## src/rtl/banner_rotator.sv

```systemverilog
// banner_rotator: loads a message of 4-bit character codes, scrolls an
// 8-character window through it at a prescaled rate, and generates the
// digit-scan index plus the active-low anode vector for the display.
module banner_rotator #(
   parameter int         MSG_MAX     = 16,
   parameter int         SHIFT_DIV   = 50_000_000,
   parameter int         REFRESH_DIV = 100_000,
   parameter logic [3:0] BLANK       = 4'hF
) (
   input  logic       clk,
   input  logic       rst_n,
   input  logic       load_valid,
   input  logic [3:0] load_data,
   input  logic       load_last,
   output logic       load_ready,
   input  logic       clear,
   input  logic       run_en,
   input  logic       dir,
   output logic [3:0] digit0,
   output logic [3:0] digit1,
   output logic [3:0] digit2,
   output logic [3:0] digit3,
   output logic [3:0] digit4,
   output logic [3:0] digit5,
   output logic [3:0] digit6,
   output logic [3:0] digit7,
   output logic [3:0] refreshCounter,
   output logic [7:0] anode
);

   // Index arithmetic carries one extra bit so msg_len == MSG_MAX is representable.
   localparam int IW = $clog2(MSG_MAX) + 1;
   localparam int SW = (SHIFT_DIV > 1) ? $clog2(SHIFT_DIV) : 1;
   localparam int RW = (REFRESH_DIV > 1) ? $clog2(REFRESH_DIV) : 1;
   localparam logic [IW-1:0] LAST_SLOT  = IW'(MSG_MAX - 1);
   localparam logic [SW-1:0] SHIFT_TC   = SW'(SHIFT_DIV - 1);
   localparam logic [RW-1:0] REFRESH_TC = RW'(REFRESH_DIV - 1);

   typedef enum logic [1:0] {IDLE, LOAD, RUN, HOLD} state_t;

   state_t        state_reg, state_next;
   logic [3:0]    msg [MSG_MAX];
   logic [IW-1:0] wr_ptr_reg, msg_len_reg, offset_reg, offset_step;
   logic [SW-1:0] shift_cnt_reg;
   logic [RW-1:0] refresh_cnt_reg;
   logic [2:0]    scan_reg, scan_next;
   logic [7:0]    anode_reg;
   logic          accept, load_end, scrolling;

   // Loads are only taken while collecting a message; clear blocks any beat.
   assign load_ready = ((state_reg == IDLE) || (state_reg == LOAD)) && !clear;
   assign accept     = load_valid && load_ready;
   // The beat that fills the last slot ends the message even without load_last.
   assign load_end   = load_last || (wr_ptr_reg == LAST_SLOT);
   assign scrolling  = (state_reg == RUN) && run_en;

   // State register.
   always_ff @(posedge clk or negedge rst_n) begin
      if (!rst_n) state_reg <= IDLE;
      else        state_reg <= state_next;
   end

   // Next-state logic; clear overrides every other transition.
   always_comb begin
      state_next = state_reg;
      case (state_reg)
         IDLE, LOAD: if (accept) state_next = load_end ? RUN : LOAD;
         RUN:        if (!run_en) state_next = HOLD;
         HOLD:       if (run_en) state_next = RUN;
         default:    state_next = IDLE;
      endcase
      if (clear) state_next = IDLE;
   end

   // Next scroll offset, wrapping len-1 <-> 0 by comparison instead of division.
   always_comb begin
      offset_step = offset_reg;
      if (dir) offset_step = (offset_reg == '0) ? msg_len_reg - 1'b1 : offset_reg - 1'b1;
      else     offset_step = (offset_reg + 1'b1 == msg_len_reg) ? '0 : offset_reg + 1'b1;
   end

   // Message storage; contents are don't-care until msg_len becomes non-zero.
   always_ff @(posedge clk) begin
      if (accept) msg[wr_ptr_reg[IW-2:0]] <= load_data;
   end

   // Write pointer, message length, offset and shift prescaler.
   always_ff @(posedge clk or negedge rst_n) begin
      if (!rst_n) begin
         wr_ptr_reg    <= '0;
         msg_len_reg   <= '0;
         offset_reg    <= '0;
         shift_cnt_reg <= '0;
      end else if (clear) begin
         wr_ptr_reg    <= '0;
         msg_len_reg   <= '0;
         offset_reg    <= '0;
         shift_cnt_reg <= '0;
      end else if (accept) begin
         wr_ptr_reg <= wr_ptr_reg + 1'b1;
         if (load_end) begin
            msg_len_reg   <= wr_ptr_reg + 1'b1;
            offset_reg    <= '0;
            shift_cnt_reg <= '0;
         end
      end else if (scrolling) begin
         if (shift_cnt_reg == SHIFT_TC) begin
            shift_cnt_reg <= '0;
            offset_reg    <= offset_step;
         end else begin
            shift_cnt_reg <= shift_cnt_reg + 1'b1;
         end
      end
   end

   // Window: each digit position is the previous one plus one, wrapped at msg_len,
   // so short messages repeat across the eight digits.
   for (genvar gi = 0; gi < 8; gi++) begin : g_win
      logic [IW-1:0] pos;
      logic [3:0]    shown;
      if (gi == 0) begin : g_first
         assign pos = offset_reg;
      end else begin : g_next
         logic [IW-1:0] inc;
         assign inc = g_win[gi-1].pos + 1'b1;
         assign pos = (inc == msg_len_reg) ? '0 : inc;
      end

      // Registered digit: blank while no message is loaded or on clear.
      always_ff @(posedge clk or negedge rst_n) begin
         if (!rst_n)                           shown <= BLANK;
         else if (clear || msg_len_reg == '0)  shown <= BLANK;
         else if (pos[IW-1])                   shown <= BLANK;
         else                                  shown <= msg[pos[IW-2:0]];
      end
   end

   assign digit0 = g_win[0].shown;
   assign digit1 = g_win[1].shown;
   assign digit2 = g_win[2].shown;
   assign digit3 = g_win[3].shown;
   assign digit4 = g_win[4].shown;
   assign digit5 = g_win[5].shown;
   assign digit6 = g_win[6].shown;
   assign digit7 = g_win[7].shown;

   assign scan_next = scan_reg + 3'd1;

   // Free-running scan: refresh prescaler, digit index and matching anode vector.
   always_ff @(posedge clk or negedge rst_n) begin
      if (!rst_n) begin
         refresh_cnt_reg <= '0;
         scan_reg        <= '0;
         anode_reg       <= 8'hFE;
      end else if (refresh_cnt_reg == REFRESH_TC) begin
         refresh_cnt_reg <= '0;
         scan_reg        <= scan_next;
         anode_reg       <= ~(8'd1 << scan_next);
      end else begin
         refresh_cnt_reg <= refresh_cnt_reg + 1'b1;
      end
   end

   assign refreshCounter = {1'b0, scan_reg};
   assign anode          = anode_reg;

endmodule

```

## config.mk

```make
export PLATFORM = asap7
export DESIGN_NAME = banner_rotator
export DESIGN_NICKNAME = d
export VERILOG_FILES = /design/src/rtl/banner_rotator.sv
export SDC_FILE = /design/constraint.sdc
export NUM_CORES = 1
export LEC_CHECK = 0
export BUFFER_PORTS_ARGS = -buffer_cell BUFx2_ASAP7_75t_R
export CAP_MARGIN = 20
export CORE_UTILIZATION = 25
export CORNER = TC
export DETAILED_ROUTE_END_ITERATION = 12
export HOLD_SLACK_MARGIN = 3.0
export SYNTH_ARGS = -nofsm -noshare
export SYNTH_HDL_FRONTEND = slang
export SYNTH_SLANG_ARGS = --single-unit
```

## constraint.sdc

```tcl
# times in ps, capacitances in fF
create_clock -name clk -period 1349 [get_ports clk]
set_input_delay 67.45 -clock clk [delete_from_list [all_inputs] [get_ports clk]]
set_output_delay 67.45 -clock clk [all_outputs]
set_load 1 [all_outputs]
```

==> results of run 1 <==
per-stage QoR:
step                      utilization, %  worst slack (ps)  hold WS [ps]  power [uW]
after floorplan                        -               439          40.8        1280
after global routing                27.0              68.5          12.6        1620
final                               27.0              93.6          9.30        1580
after detailed placement            25.9               128          58.0        1370
after global placement              25.9               153          56.3        1370
after CTS                           27.0               113          12.8        1550
cell families (layout without fill, tap and decap cells):
| kind of cell | after synthesis | count (layout) | synth area share (%) |
|---|---|---|---|
| AND/OR/NAND/NOR | 716 | 716 | 29.6 |
| AO/OA/AOI/OAI | 602 | 602 | 31.3 |
| buffers and inverters | 304 | 263 | 8.32 |
| flip-flops | 167 | 167 | 26.4 |
| XOR/XNOR | 59 | 59 | 4.36 |
| other | 2 | 104 | 0.0400 |
layout make-up:
cell class | instances | area [um2] | share of cell area, %
flip-flops and latches | 167 | 57.7 | 24.6
repair buffers | 74 | 5.70 | 2.43
multi-input cells | 1377 | 143 | 60.8
inverters | 157 | 6.93 | 2.95
well taps | 273 | 7.96 | 3.39
clock inverters | 14 | 3.67 | 1.57
clock buffers | 18 | 5.48 | 2.34
tie cells | 104 | 4.55 | 1.94
timing repair:
action	4_1_cts	5_1_grt
hold endpoints to repair	5	0
hold buffers	4	0
setup endpoints to repair	0	0
path summary, 6_finish.rpt:
| path | startpoint | end | cells past startpoint |
|---|---|---|---|
| max in group asynchronous | rst_n | digit1[3] | 3 |
| setup / recovery | msg_len_reg[1] | digit7[1] | 24 |
| min in group clk | clear | msg_len_reg[0] | 3 |
| setup reg to reg | msg_len_reg[1] | digit7[1] | 24 |
| hold / removal | rst_n | anode[6] | 2 |
| hold reg to reg | anode[1] | anode[1] | 1 |
power by group:
part           switching [uW]  total (uW)  internal (uW)
clock network            79.2         175           95.6
registers                26.6         171            144
logic                     661        1230            572
synth_stat cells (all sizes together) (3+ instances only):
library cell,n
AOI22,4
OR4,20
NAND3,4
AOI211,17
AND4,22
OA21,63
AO211,5
AND2,137
BUF,147
DFFHQN,64
OAI21,33
DFFASRHQN,103
XNOR2,35
AOI21,12
AO32,26
AO221,64
NOR3,6
NOR2,97
OR3,142
AND3,97
AO22,3
NAND2,152
XOR2,24
AND5,4
INV,157
OR2,34
OA22,3
OA211,156
OA31,9
AO21,202
layer usage:
layer  share of wire, %  track usage [%]  up-vias  wire length [um]
M6                0.042                0        4                 3
M7                0.057           0.0389        -                 4
M4                   12             2.88      226               872
M5                  3.9             2.38       10               273
M3                   48             16.4     1701              3410
M1                    -                -     6570                 -
M2                   35             18.5    10300              2500
==> key figures, run 1 <==
Run status
  • Outcome: complete, no violations

Detailed routing
  • Violation count after the first detailed-routing iteration: 623
  • Detail Route Antenna Nets: 0
  • Vias per inst: 8.62
  • 1st-pass router iterations: 6
  • # DRC: 0
  • Drt wl/cell: 3.23 um
  • Total Wirelength: 7.06 mm
  • Via count: 18800

Global route
  • Largest net degree at the start of global routing: 76
  • GRT Util Overall: 8.24%
  • Gr ovfl total: 0
  • Global-route wire length before repair: 10.0 mm
  • Vias in the first global route: 16100

Final layout
  • Most frequent cells in the layout: AO21x1, OA211x2, INVx1
  • Max reg flops: 64
  • Filler cell count: 3888
  • NumNets Final: 1909
  • Synth-to-Final Area Change: 7.34%
  • Non-Filler Instances: 2184
  • Layout cell share with drive strength beyond 1: 30.6%
  • ANT cells: 0
  • Design area: 235 um2
  • Commonest non-fill, non-tap cell in the layout: AO21x1

Timing
  • Setup Viol. Count Final: 0
  • Final-report hold violation count: 0
  • Fin. max-slew vios: 0
  • Worst-Margin Slew: 227 ps
  • F_max: 0.797 GHz
  • Fin Setup TNS: 0 ps
  • RSZ-0062 raised after global routing: false
  • Final period util: 93.1%
  • Final Skew: 13.0 ps
  • Relative slew slack: 29.0%
  • Min Tclk post-route: 1255 ps

CTS
  • Worst-path clk slew: 16 ps
  • CTS tree: built
  • Worst skew pair latency: 91 ps
  • Longest Clk Path Bufs: 2
  • Setup bufs post-CTS: 0
  • H-tree depth: 4
  • CTS buffer count: 17
  • Root Buffer: BUFx8
  • Cts repair resizes: 0
  • Clk sinks: 167

Setup path
  • Cell-by-cell trace of the critical path: INVx1, AND4x1, NOR3x2, OR3x1, BUFx3, NAND2x1, BUFx3, AO32x1, AO221x1, OR3x1, NAND2x1, OA31x2, XNOR2x1, OR4x2, AND2x2, AOI221x1, AND4x1, AO21x1, BUFx3, NAND2x1, OA211x2, OA21x2, OA22x2, AO221x1
  • Worst path arrival time: 1334 ps
  • CP Buf/Inv Count: 4
  • FF-to-FF setup slack: 94 ps
  • Crit. End Element: flip-flop
  • CP max stage cell: DFFASRHQNx1
  • Critical path class: reg -> reg
  • CP Max Fanout: 33
  • CP Launch Type: flip-flop
  • Worst path required time: 1427 ps
  • Max incr delay on CP: 104 ps
  • Kind of cell adding the most delay to the critical path: simple AND/OR/NAND/NOR gates

Placed design
  • Post-placement cell area: 225 um2
  • GP Congestion: 0.661
  • Cells after DPL: 2148
  • HPWL after detailed placement: 5.10 mm
  • Buffers added on ports: 54

Floorplan
  • # rows: 109
  • Die X-Extent: 31.6 um
  • I/O Pins: 56
  • Die Y-Extent: 31.6 um
  • Initial Util: 25.1%
  • Die Area: 997 um2
  • Core area: 869 um2

Synth
  • Async S/R FF share, synth: 61.7%
  • Sequential element share of the synthesized area: 26.4%
  • Gate count after technology mapping: 1850
  • Ranking of synthesized cells by area: DFFASRHQNx1, DFFHQNx1, OA211x2
  • Yosys top cell by area: DFFASRHQNx1
  • Seq cells post-synth: 167
  • Synthesized area: 219 um2
  • YS warnings: 1
  • Syn avg cell area: 0.118 um2
  • Predominant post-synthesis flop cell: DFFASRHQNx1
  • Post-synth top area share: 17.9%
  • Yosys cell types: 50

Power and ir drop
  • Peak supply drop: 0.00227 V
  • Leakage: 0.191 uW
  • Pwr Density: 6730 mW/mm2

Worst hold path
  • Hold crit path type: in -> async

Flow run
  • Max-Cap Viols: 0
Note: power is estimated with default switching activity, not from simulation.
==> run 2, diff against run 1 <==
--- a/config.mk
+++ b/config.mk
@@ -5,6 +5,7 @@
 export SDC_FILE = /design/constraint.sdc
 export NUM_CORES = 1
 export LEC_CHECK = 0
+export ABC_AREA = 1
 export BUFFER_PORTS_ARGS = -buffer_cell BUFx2_ASAP7_75t_R
 export CAP_MARGIN = 20
 export CORE_UTILIZATION = 25
==> run 2 against run 1 <==
Critical path depth is 27 higher. Area after synthesis is 5.0% higher. First-iteration DRC count is 15% lower. Die area is 4.7% higher. Critical endpoint is now digit7[2].
==> key figures, run 2 <==
Timing
  • Fin. max-slew vios: 0 (unchanged)
  • Hold Slack: 4.58 ps (-4.72 ps)
  • Min Tclk post-route: 1305 ps (+49.8 ps)
  • Setup Viol. Count Final: 0 (unchanged)
  • Worst-Margin Slew: 186 ps (-41.0 ps)
  • Relative slew slack: 41.8% (+13 points)
  • F_max: 0.766 GHz (-3.8%)
  • Final period util: 96.8% (+3.7 points)
  • Fin Setup TNS: 0 ps (unchanged)
  • Final-report hold violation count: 0 (unchanged)
  • Final Skew: 22.0 ps (+8.95 ps)

CTS
  • Worst skew pair latency: 96 ps (+5 ps)
  • Clk sinks: 167 (unchanged)
  • Longest Clk Path Bufs: 2 (unchanged)
  • Worst-path clk slew: 17 ps (about the same)
  • CTS buffer count: 17 (unchanged)
  • CTS tree: built
  • H-tree depth: 4 (unchanged)
  • Root Buffer: BUFx8

Setup path
  • CP Launch Type: flip-flop
  • Critical path class: reg -> reg
  • CP max stage cell: DFFASRHQNx1
  • Worst reg2reg endpoint: digit7[2]
  • Worst path required time: 1414 ps (-13 ps)
  • Crit. End Element: flip-flop
  • FF-to-FF setup slack: 44 ps (-50 ps)
  • Max incr delay on CP: 73 ps (-31 ps)
  • R2R depth: 51 (+110%)
  • CP Max Fanout: 22 (-33%)
  • Cell mode on critical path: AOI21x1
  • CP Buf/Inv Count: 8 (+4)
  • Kind of cell adding the most delay to the critical path: simple AND/OR/NAND/NOR gates
  • Worst path arrival time: 1370 ps (+37 ps)
  • Crit Reg-Reg Startpoint: g_win[0].pos[0]

Synth
  • Simple-gate share of the synthesized area: 29.6% (+0.038 points)
  • Post-synth top area share: 17.0% (-0.86 points)
  • XOR/XNOR Fraction of Synth Area: 1.82% (-2.5 points)
  • Syn avg cell area: 0.114 um2 (-4.0%)
  • Gate count after technology mapping: 2023 (+9.4%)
  • Ranking of synthesized cells by area: DFFASRHQNx1, AO21x1, NOR2x1
  • Top-count cell post-synth: AO21x1
  • Seq cells post-synth: 167 (unchanged)
  • Sequential element share of the synthesized area: 25.1% (-1.3 points)
  • Async S/R FF share, synth: 61.7% (unchanged)
  • Largest family of logic cells by synthesized area: compound AO/OA/AOI/OAI gates
  • Yosys cell types: 42 (-16%)
  • YS warnings: 1 (unchanged)
  • Predominant post-synthesis flop cell: DFFASRHQNx1
  • Post-synthesis compound-gate area fraction: 33.8% (+2.5 points)
  • Synthesized area: 230 um2 (+5.0%)
  • Yosys top cell by area: DFFASRHQNx1
  • Post-synth top cells: AO21x1, NOR2x1, INVx1
  • Post-synthesis adder-cell area fraction: 0% (unchanged)

Final layout
  • Most frequent cells in the layout: AO21x1, NOR2x1, INVx1
  • Final Util: 27.9% (+0.92 points)
  • Layout cell share with drive strength beyond 1: 17.0% (-14 points)
  • Max reg flops: 64 (unchanged)
  • Commonest non-fill, non-tap cell in the layout: AO21x1
  • ANT cells: 0 (unchanged)
  • Synth-to-Final Area Change: 10.2%
  • NumNets Final: 2139 (+12%)

Floorplan
  • Die Y-Extent: 32.3 um (+2.3%)
  • I/O Pins: 56 (unchanged)
  • Initial Util: 25.3% (+0.19 points)
  • Core area: 906 um2 (+4.3%)
  • Die X-Extent: 32.3 um (+2.3%)
  • Die Area: 0.00104 mm2 (+4.7%)
  • # rows: 111 (+1.8%)

Placed design
  • HPWL after detailed placement: 5.05 mm (-1.0%)
  • Buffers added on ports: 54 (unchanged)
  • GP Congestion: 0.669 (+1.1%)

Worst hold path
  • Hold crit path type: in -> reg
  • Worst Hold Path EP: state_reg[0]
  • Hold path depth: 2
  • Min-delay src: clear

Detailed routing
  • Total Wirelength: 7.07 mm (about the same)
  • 1st-pass router iterations: 4 (-2)
  • M4 Routed Length: 886 um (+1.6%)
  • DRT M2 WL: 2.65 mm (+6.0%)
  • DR WL M3: 3.32 mm (-2.5%)
  • Vias per inst: 7.88 (-8.6%)
  • Via count: 19100 (+1.2%)
  • # DRC: 0 (unchanged)
  • Violation count after the first detailed-routing iteration: 530 (-15%)
  • Detail Route Antenna Nets: 0 (unchanged)
  • Drt wl/cell: 2.92 um (-9.7%)

Global route
  • Gr ovfl total: 0 (unchanged)
  • Vias in the first global route: 16000 (-0.42%)
  • Global-route wire length before repair: 10.0 mm (about the same)
  • Largest net degree at the start of global routing: 57 (-25%)
  • GRT Util Overall: 7.98% (-0.26 points)

Flow run
  • Max-Cap Viols: 0 (unchanged)

Run status
  • Outcome: complete, no violations
==> run 2: changes by cell type after synthesis, sizes merged, moves of 31 or more <==
cell	change
AND2	-94
OAI21	+60
XNOR2	-31
NOR2	+170
OR2	-33
OR3	-92
NAND3	+34
OA211	-119
AOI21	+107
AO21	+115
INV	+90
==> run 2: cell families (layout without fill, tap and decap cells) <==
kind of cell	Yosys count	after routing
other cells	2	104
buf+inv	392	408
xor+xnor	26	26
simple gates	713	713
flops	167	167
compound gates	723	723
==> run 2: what timing repair did <==
item                                    CTS  global route
gates cloned                              0             0
setup buffers                             9            19
endpoints found under the setup margin    8             8
hold buffers                              1             0
resized for setup                         3            27
endpoints found under the hold margin     1             0
pin swaps                                 5            11
==> run 2: stage by stage <==
step / cell area [um2] / instances / setup WS [ps]
finish: 253 / 2419 / 43.8
global route: 253 / 2419 / -3.73
CTS: 250 / 2400 / 2.03
detailed placement: 239 / 2358 / -81.7
global placement: 239 / 2358 / -61.2
floorplan: 234 / 2125 / 98.1
==> run 2: worst max path at each step <==
stage | cells after the start | slack, ps | endpoint | start
finish | 51 | 44 | digit7[2] | g_win[0].pos[0]
global route | 51 | -4 | digit7[2] | g_win[0].pos[0]
CTS | 49 | 2 | digit7[2] | g_win[0].pos[1]
detailed placement | 47 | -82 | digit7[1] | g_win[0].pos[1]
global placement | 47 | -61 | digit7[3] | g_win[0].pos[1]
floorplan | 45 | 98 | digit7[1] | g_win[0].pos[0]
==> run 2: layer usage <==
layer | part of all wire (%) | global-route usage [%]
M7 | 0 | 0
M6 | 0.13 | 0
M5 | 2.8 | 1.91
M4 | 13 | 2.83
M3 | 47 | 15.4
M2 | 37 | 18.9
==> run 2: layout make-up <==
cell class | count | area, um2
well taps | 278 | 8.11
tie cells | 104 | 4.55
repair buffers | 129 | 11.3
multi-input cells | 1462 | 150
clock inverters | 15 | 4.64
inverters | 247 | 11.0
fillers | 4180 | 653
flip-flops and latches | 167 | 57.7
clock buffers | 17 | 5.31
==> run 2: worst reg2reg max path: cells and delay by family (launching register included) <==
family / cells / stage delay, ps
and+or+nand+nor: 26 / 641
AOI/OAI and AO/OA: 17 / 354
buffers and inverters: 8 / 206
DFF: 1 / 73
Power of run 2 is not shown: default switching activity piles up to over one toggle a cycle in this logic, so the estimate is an artifact.
==> run 3, diff against run 2 <==
--- a/config.mk
+++ b/config.mk
@@ -5,13 +5,13 @@
 export SDC_FILE = /design/constraint.sdc
 export NUM_CORES = 1
 export LEC_CHECK = 0
-export ABC_AREA = 1
 export BUFFER_PORTS_ARGS = -buffer_cell BUFx2_ASAP7_75t_R
 export CAP_MARGIN = 20
-export CORE_UTILIZATION = 25
+export CORE_UTILIZATION = 57
 export CORNER = TC
 export DETAILED_ROUTE_END_ITERATION = 12
 export HOLD_SLACK_MARGIN = 3.0
+export PLACE_DENSITY = 0.76
 export SYNTH_ARGS = -nofsm -noshare
 export SYNTH_HDL_FRONTEND = slang
 export SYNTH_SLANG_ARGS = --single-unit
==> run 3 against run 2 <==
Cell area is 9.6% lower. Fmax is 2.0% higher. Global-route usage is 8.2 points higher. Core utilization is 32 points higher. Clock skew is 7.2 ps lower. Flip-flop and latch count stayed put. Clock-buffer cell count stayed put. Register-to-register slack better by 25 ps. First-iteration DRC count is 47% higher. Worst setup slack better by 25 ps. Die area is 55% lower. Largest cell class unchanged.
==> key figures, run 3 (synthesized netlist as in run 1, its figures left out) <==
Run status
  • Outcome: complete, no violations

Detailed routing
  • Violation count after the first detailed-routing iteration: 779 (+47%)
  • DR WL M3: 2.99 mm (-10%)
  • M4 Routed Length: 1.08 mm (+22%)
  • Vias per inst: 9.11 (+16%)
  • # DRC: 0 (unchanged)
  • Via count: 18700 (-1.8%)
  • DRT M2 WL: 1.97 mm (-26%)
  • Drt wl/cell: 3.10 um (+6.2%)
  • Total Wirelength: 6.38 mm (-9.8%)
  • 1st-pass router iterations: 5 (+1)
  • Detail Route Antenna Nets: 0 (unchanged)

Floorplan
  • Die Area: 466 um2 (-55%)
  • Core area: 380 um2 (-58%)
  • I/O Pins: 56 (unchanged)
  • # rows: 72 (-35%)
  • Die X-Extent: 21.6 um (-33%)
  • Initial Util: 57.5% (+32 points)
  • Die Y-Extent: 21.6 um (-33%)

Setup path
  • FF-to-FF setup slack: 69 ps (+25 ps)
  • CP Max Fanout: 33 (+50%)
  • CP Launch Type: flip-flop
  • Worst path required time: 1433 ps (+19 ps)
  • Crit Reg-Reg Startpoint: msg_len_reg[0]
  • R2R depth: 22 (-57%)
  • Critical path class: reg -> reg
  • Worst path arrival time: 1364 ps (-7 ps)
  • Crit. End Element: flip-flop
  • Worst reg2reg endpoint: digit7[1]

Timing
  • Setup Viol. Count Final: 0 (unchanged)
  • Worst-Margin Slew: 227 ps (+40.8 ps)
  • RSZ-0062 raised after global routing: false
  • Final period util: 94.9% (-1.9 points)
  • Post-layout worst setup margin: 69.1 ps (+25.3 ps)
  • Fin Setup TNS: 0 ps (unchanged)
  • Final Skew: 14.8 ps (-7.18 ps)
  • Relative slew slack: 29.1% (-13 points)
  • Final-report hold violation count: 0 (unchanged)
  • Fin. max-slew vios: 0 (unchanged)
  • Min Tclk post-route: 1280 ps (-25.3 ps)
  • F_max: 0.781 GHz (+2.0%)

Global route
  • Gr ovfl total: 0 (unchanged)
  • Vias in the first global route: 15600 (-2.5%)
  • Global-route wire length before repair: 9.21 mm (-8.1%)
  • GRT Util Overall: 16.2% (+8.2 points)
  • Largest net degree at the start of global routing: 74 (+30%)

Final layout
  • Synth-to-Final Area Change: 4.60%
  • ANT cells: 0 (unchanged)
  • Design area: 229 um2 (-9.6%)
  • Most frequent cells in the layout: AO21x1, OA211x2, INVx1
  • Commonest non-fill, non-tap cell in the layout: AO21x1
  • Non-Filler Instances: 2054 (-15%)
  • Max reg flops: 64 (unchanged)
  • Layout cell share with drive strength beyond 1: 30.5% (+14 points)
  • NumNets Final: 1908 (-11%)

CTS
  • CTS tree: built
  • Worst skew pair latency: 100 ps (+4 ps)
  • Root Buffer: BUFx4
  • Cts repair resizes: 0 (-3)
  • Worst-path clk slew: 20 ps (+3 ps)
  • Clk sinks: 167 (unchanged)
  • CTS buffer count: 17 (unchanged)
  • H-tree depth: 4 (unchanged)
  • Longest Clk Path Bufs: 2 (unchanged)

Placed design
  • GP Congestion: 0.722 (+8.0%)
  • Buffers added on ports: 54 (unchanged)
  • HPWL after detailed placement: 4.54 mm (-10%)
  • Pre-CTS setup slack: 113 ps (+194 ps)
  • Post-placement cell area: 221 um2 (-7.5%)
  • Cells after DPL: 2018 (-14%)

Power and ir drop
  • Int Pwr: 777 uW
  • Seq pwr share: 11.0%
  • Pwr Density: 6720 mW/mm2
  • Peak supply drop: 0.00472 V
  • Clock power frac: 8.7%
  • Leakage: 0.188 uW
  • Switch share: 49.4%
  • P_sw: 760 uW
  • Comb power frac: 80.3%

Flow run
  • Max-Cap Viols: 0 (unchanged)

Worst hold path
  • Hold crit path type: in -> async
## run 3: cell types whose count changed in the layout (fill, tap and decap cells not counted), moves of 60 or more
cell,change
OR3x1,+91
NOR2x1,-157
AND2x2,+93
AO21x1,-115
AOI21x1,-107
INVx1,-81
OA211x2,+119
OAI21x1,-60
## run 3: layout make-up
class	count	area, um2
Clock buffer	17	3.37
Timing Repair Buffer	73	5.55
Tap cell	144	4.20
Clock inverter	15	3.70
Sequential cell	167	57.7
Fill cell	2040	151
Inverter	157	6.93
Multi-Input combinational cell	1377	143
Tie cell	104	4.55
## run 3: worst max-delay path by stage
stage / startpoint / endpoint / cells past startpoint
floorplan: g_win[0].pos[2] / digit7[0] / 24
global placement: msg_len_reg[1] / digit7[1] / 22
detailed placement: g_win[0].pos[0] / digit7[1] / 23
CTS: g_win[0].pos[0] / digit7[1] / 23
global route: msg_len_reg[1] / digit7[0] / 22
finish: msg_len_reg[0] / digit7[1] / 22
## run 3: worst max-delay path, stage by stage (launching register included)
cell and delay (ps):
DFFASRHQNx1 101, INVx1 52, OA211x2 63, NOR3x2 24, OR3x1 70, AO221x1 60, NOR3x1 29, NAND2x1 63
AO221x1 70, OR3x1 59, NAND2x1 45, OA31x2 53, XNOR2x1 27, OR4x2 100, AND2x2 69, AO221x1 39
OR4x2 58, OA21x2 70, AND2x2 48, AO21x1 49, AO21x1 33, OR3x1 30, AO221x1 31
## run 3: power groups by stage
stage / clock network, uW / registers (uW) / logic, uW
2_1_floorplan: 0 / 157 / 1120
3_3_place_gp: 0 / 172 / 1190
3_5_place_dp: 0 / 173 / 1200
4_1_cts: 135 / 169 / 1200
5_1_grt: 139 / 170 / 1260
6_report: 133 / 169 / 1230
## run 3: layer usage
| metal | vias to the layer above | GRT usage, % |
|---|---|---|
| M1 | 6567 | - |
| M2 | 9886 | 36.2 |
| M3 | 1957 | 31.2 |
| M4 | 271 | 7.04 |
| M5 | 26 | 4.95 |
| M6 | 2 | 0.366 |
| M7 | - | 0 |
## run 3: what timing repair did
item                      in CTS  in global routing
hold endpoints to repair      10                  1
setup buffers                  0                  0
hold buffers                   3                  1
## run 3: through the flow
| step | hold WS, ps | total power, uW | util, % |
|---|---|---|---|
| 3_5_place_dp | 57.6 | 1370 | 58.2 |
| 2_1_floorplan | 40.8 | 1280 | - |
| 4_1_cts | 5.81 | 1500 | 60.2 |
| 5_1_grt | 5.67 | 1570 | 60.2 |
| 6_report | 6.63 | 1540 | 60.2 |
| 3_3_place_gp | 57.2 | 1360 | 58.2 |
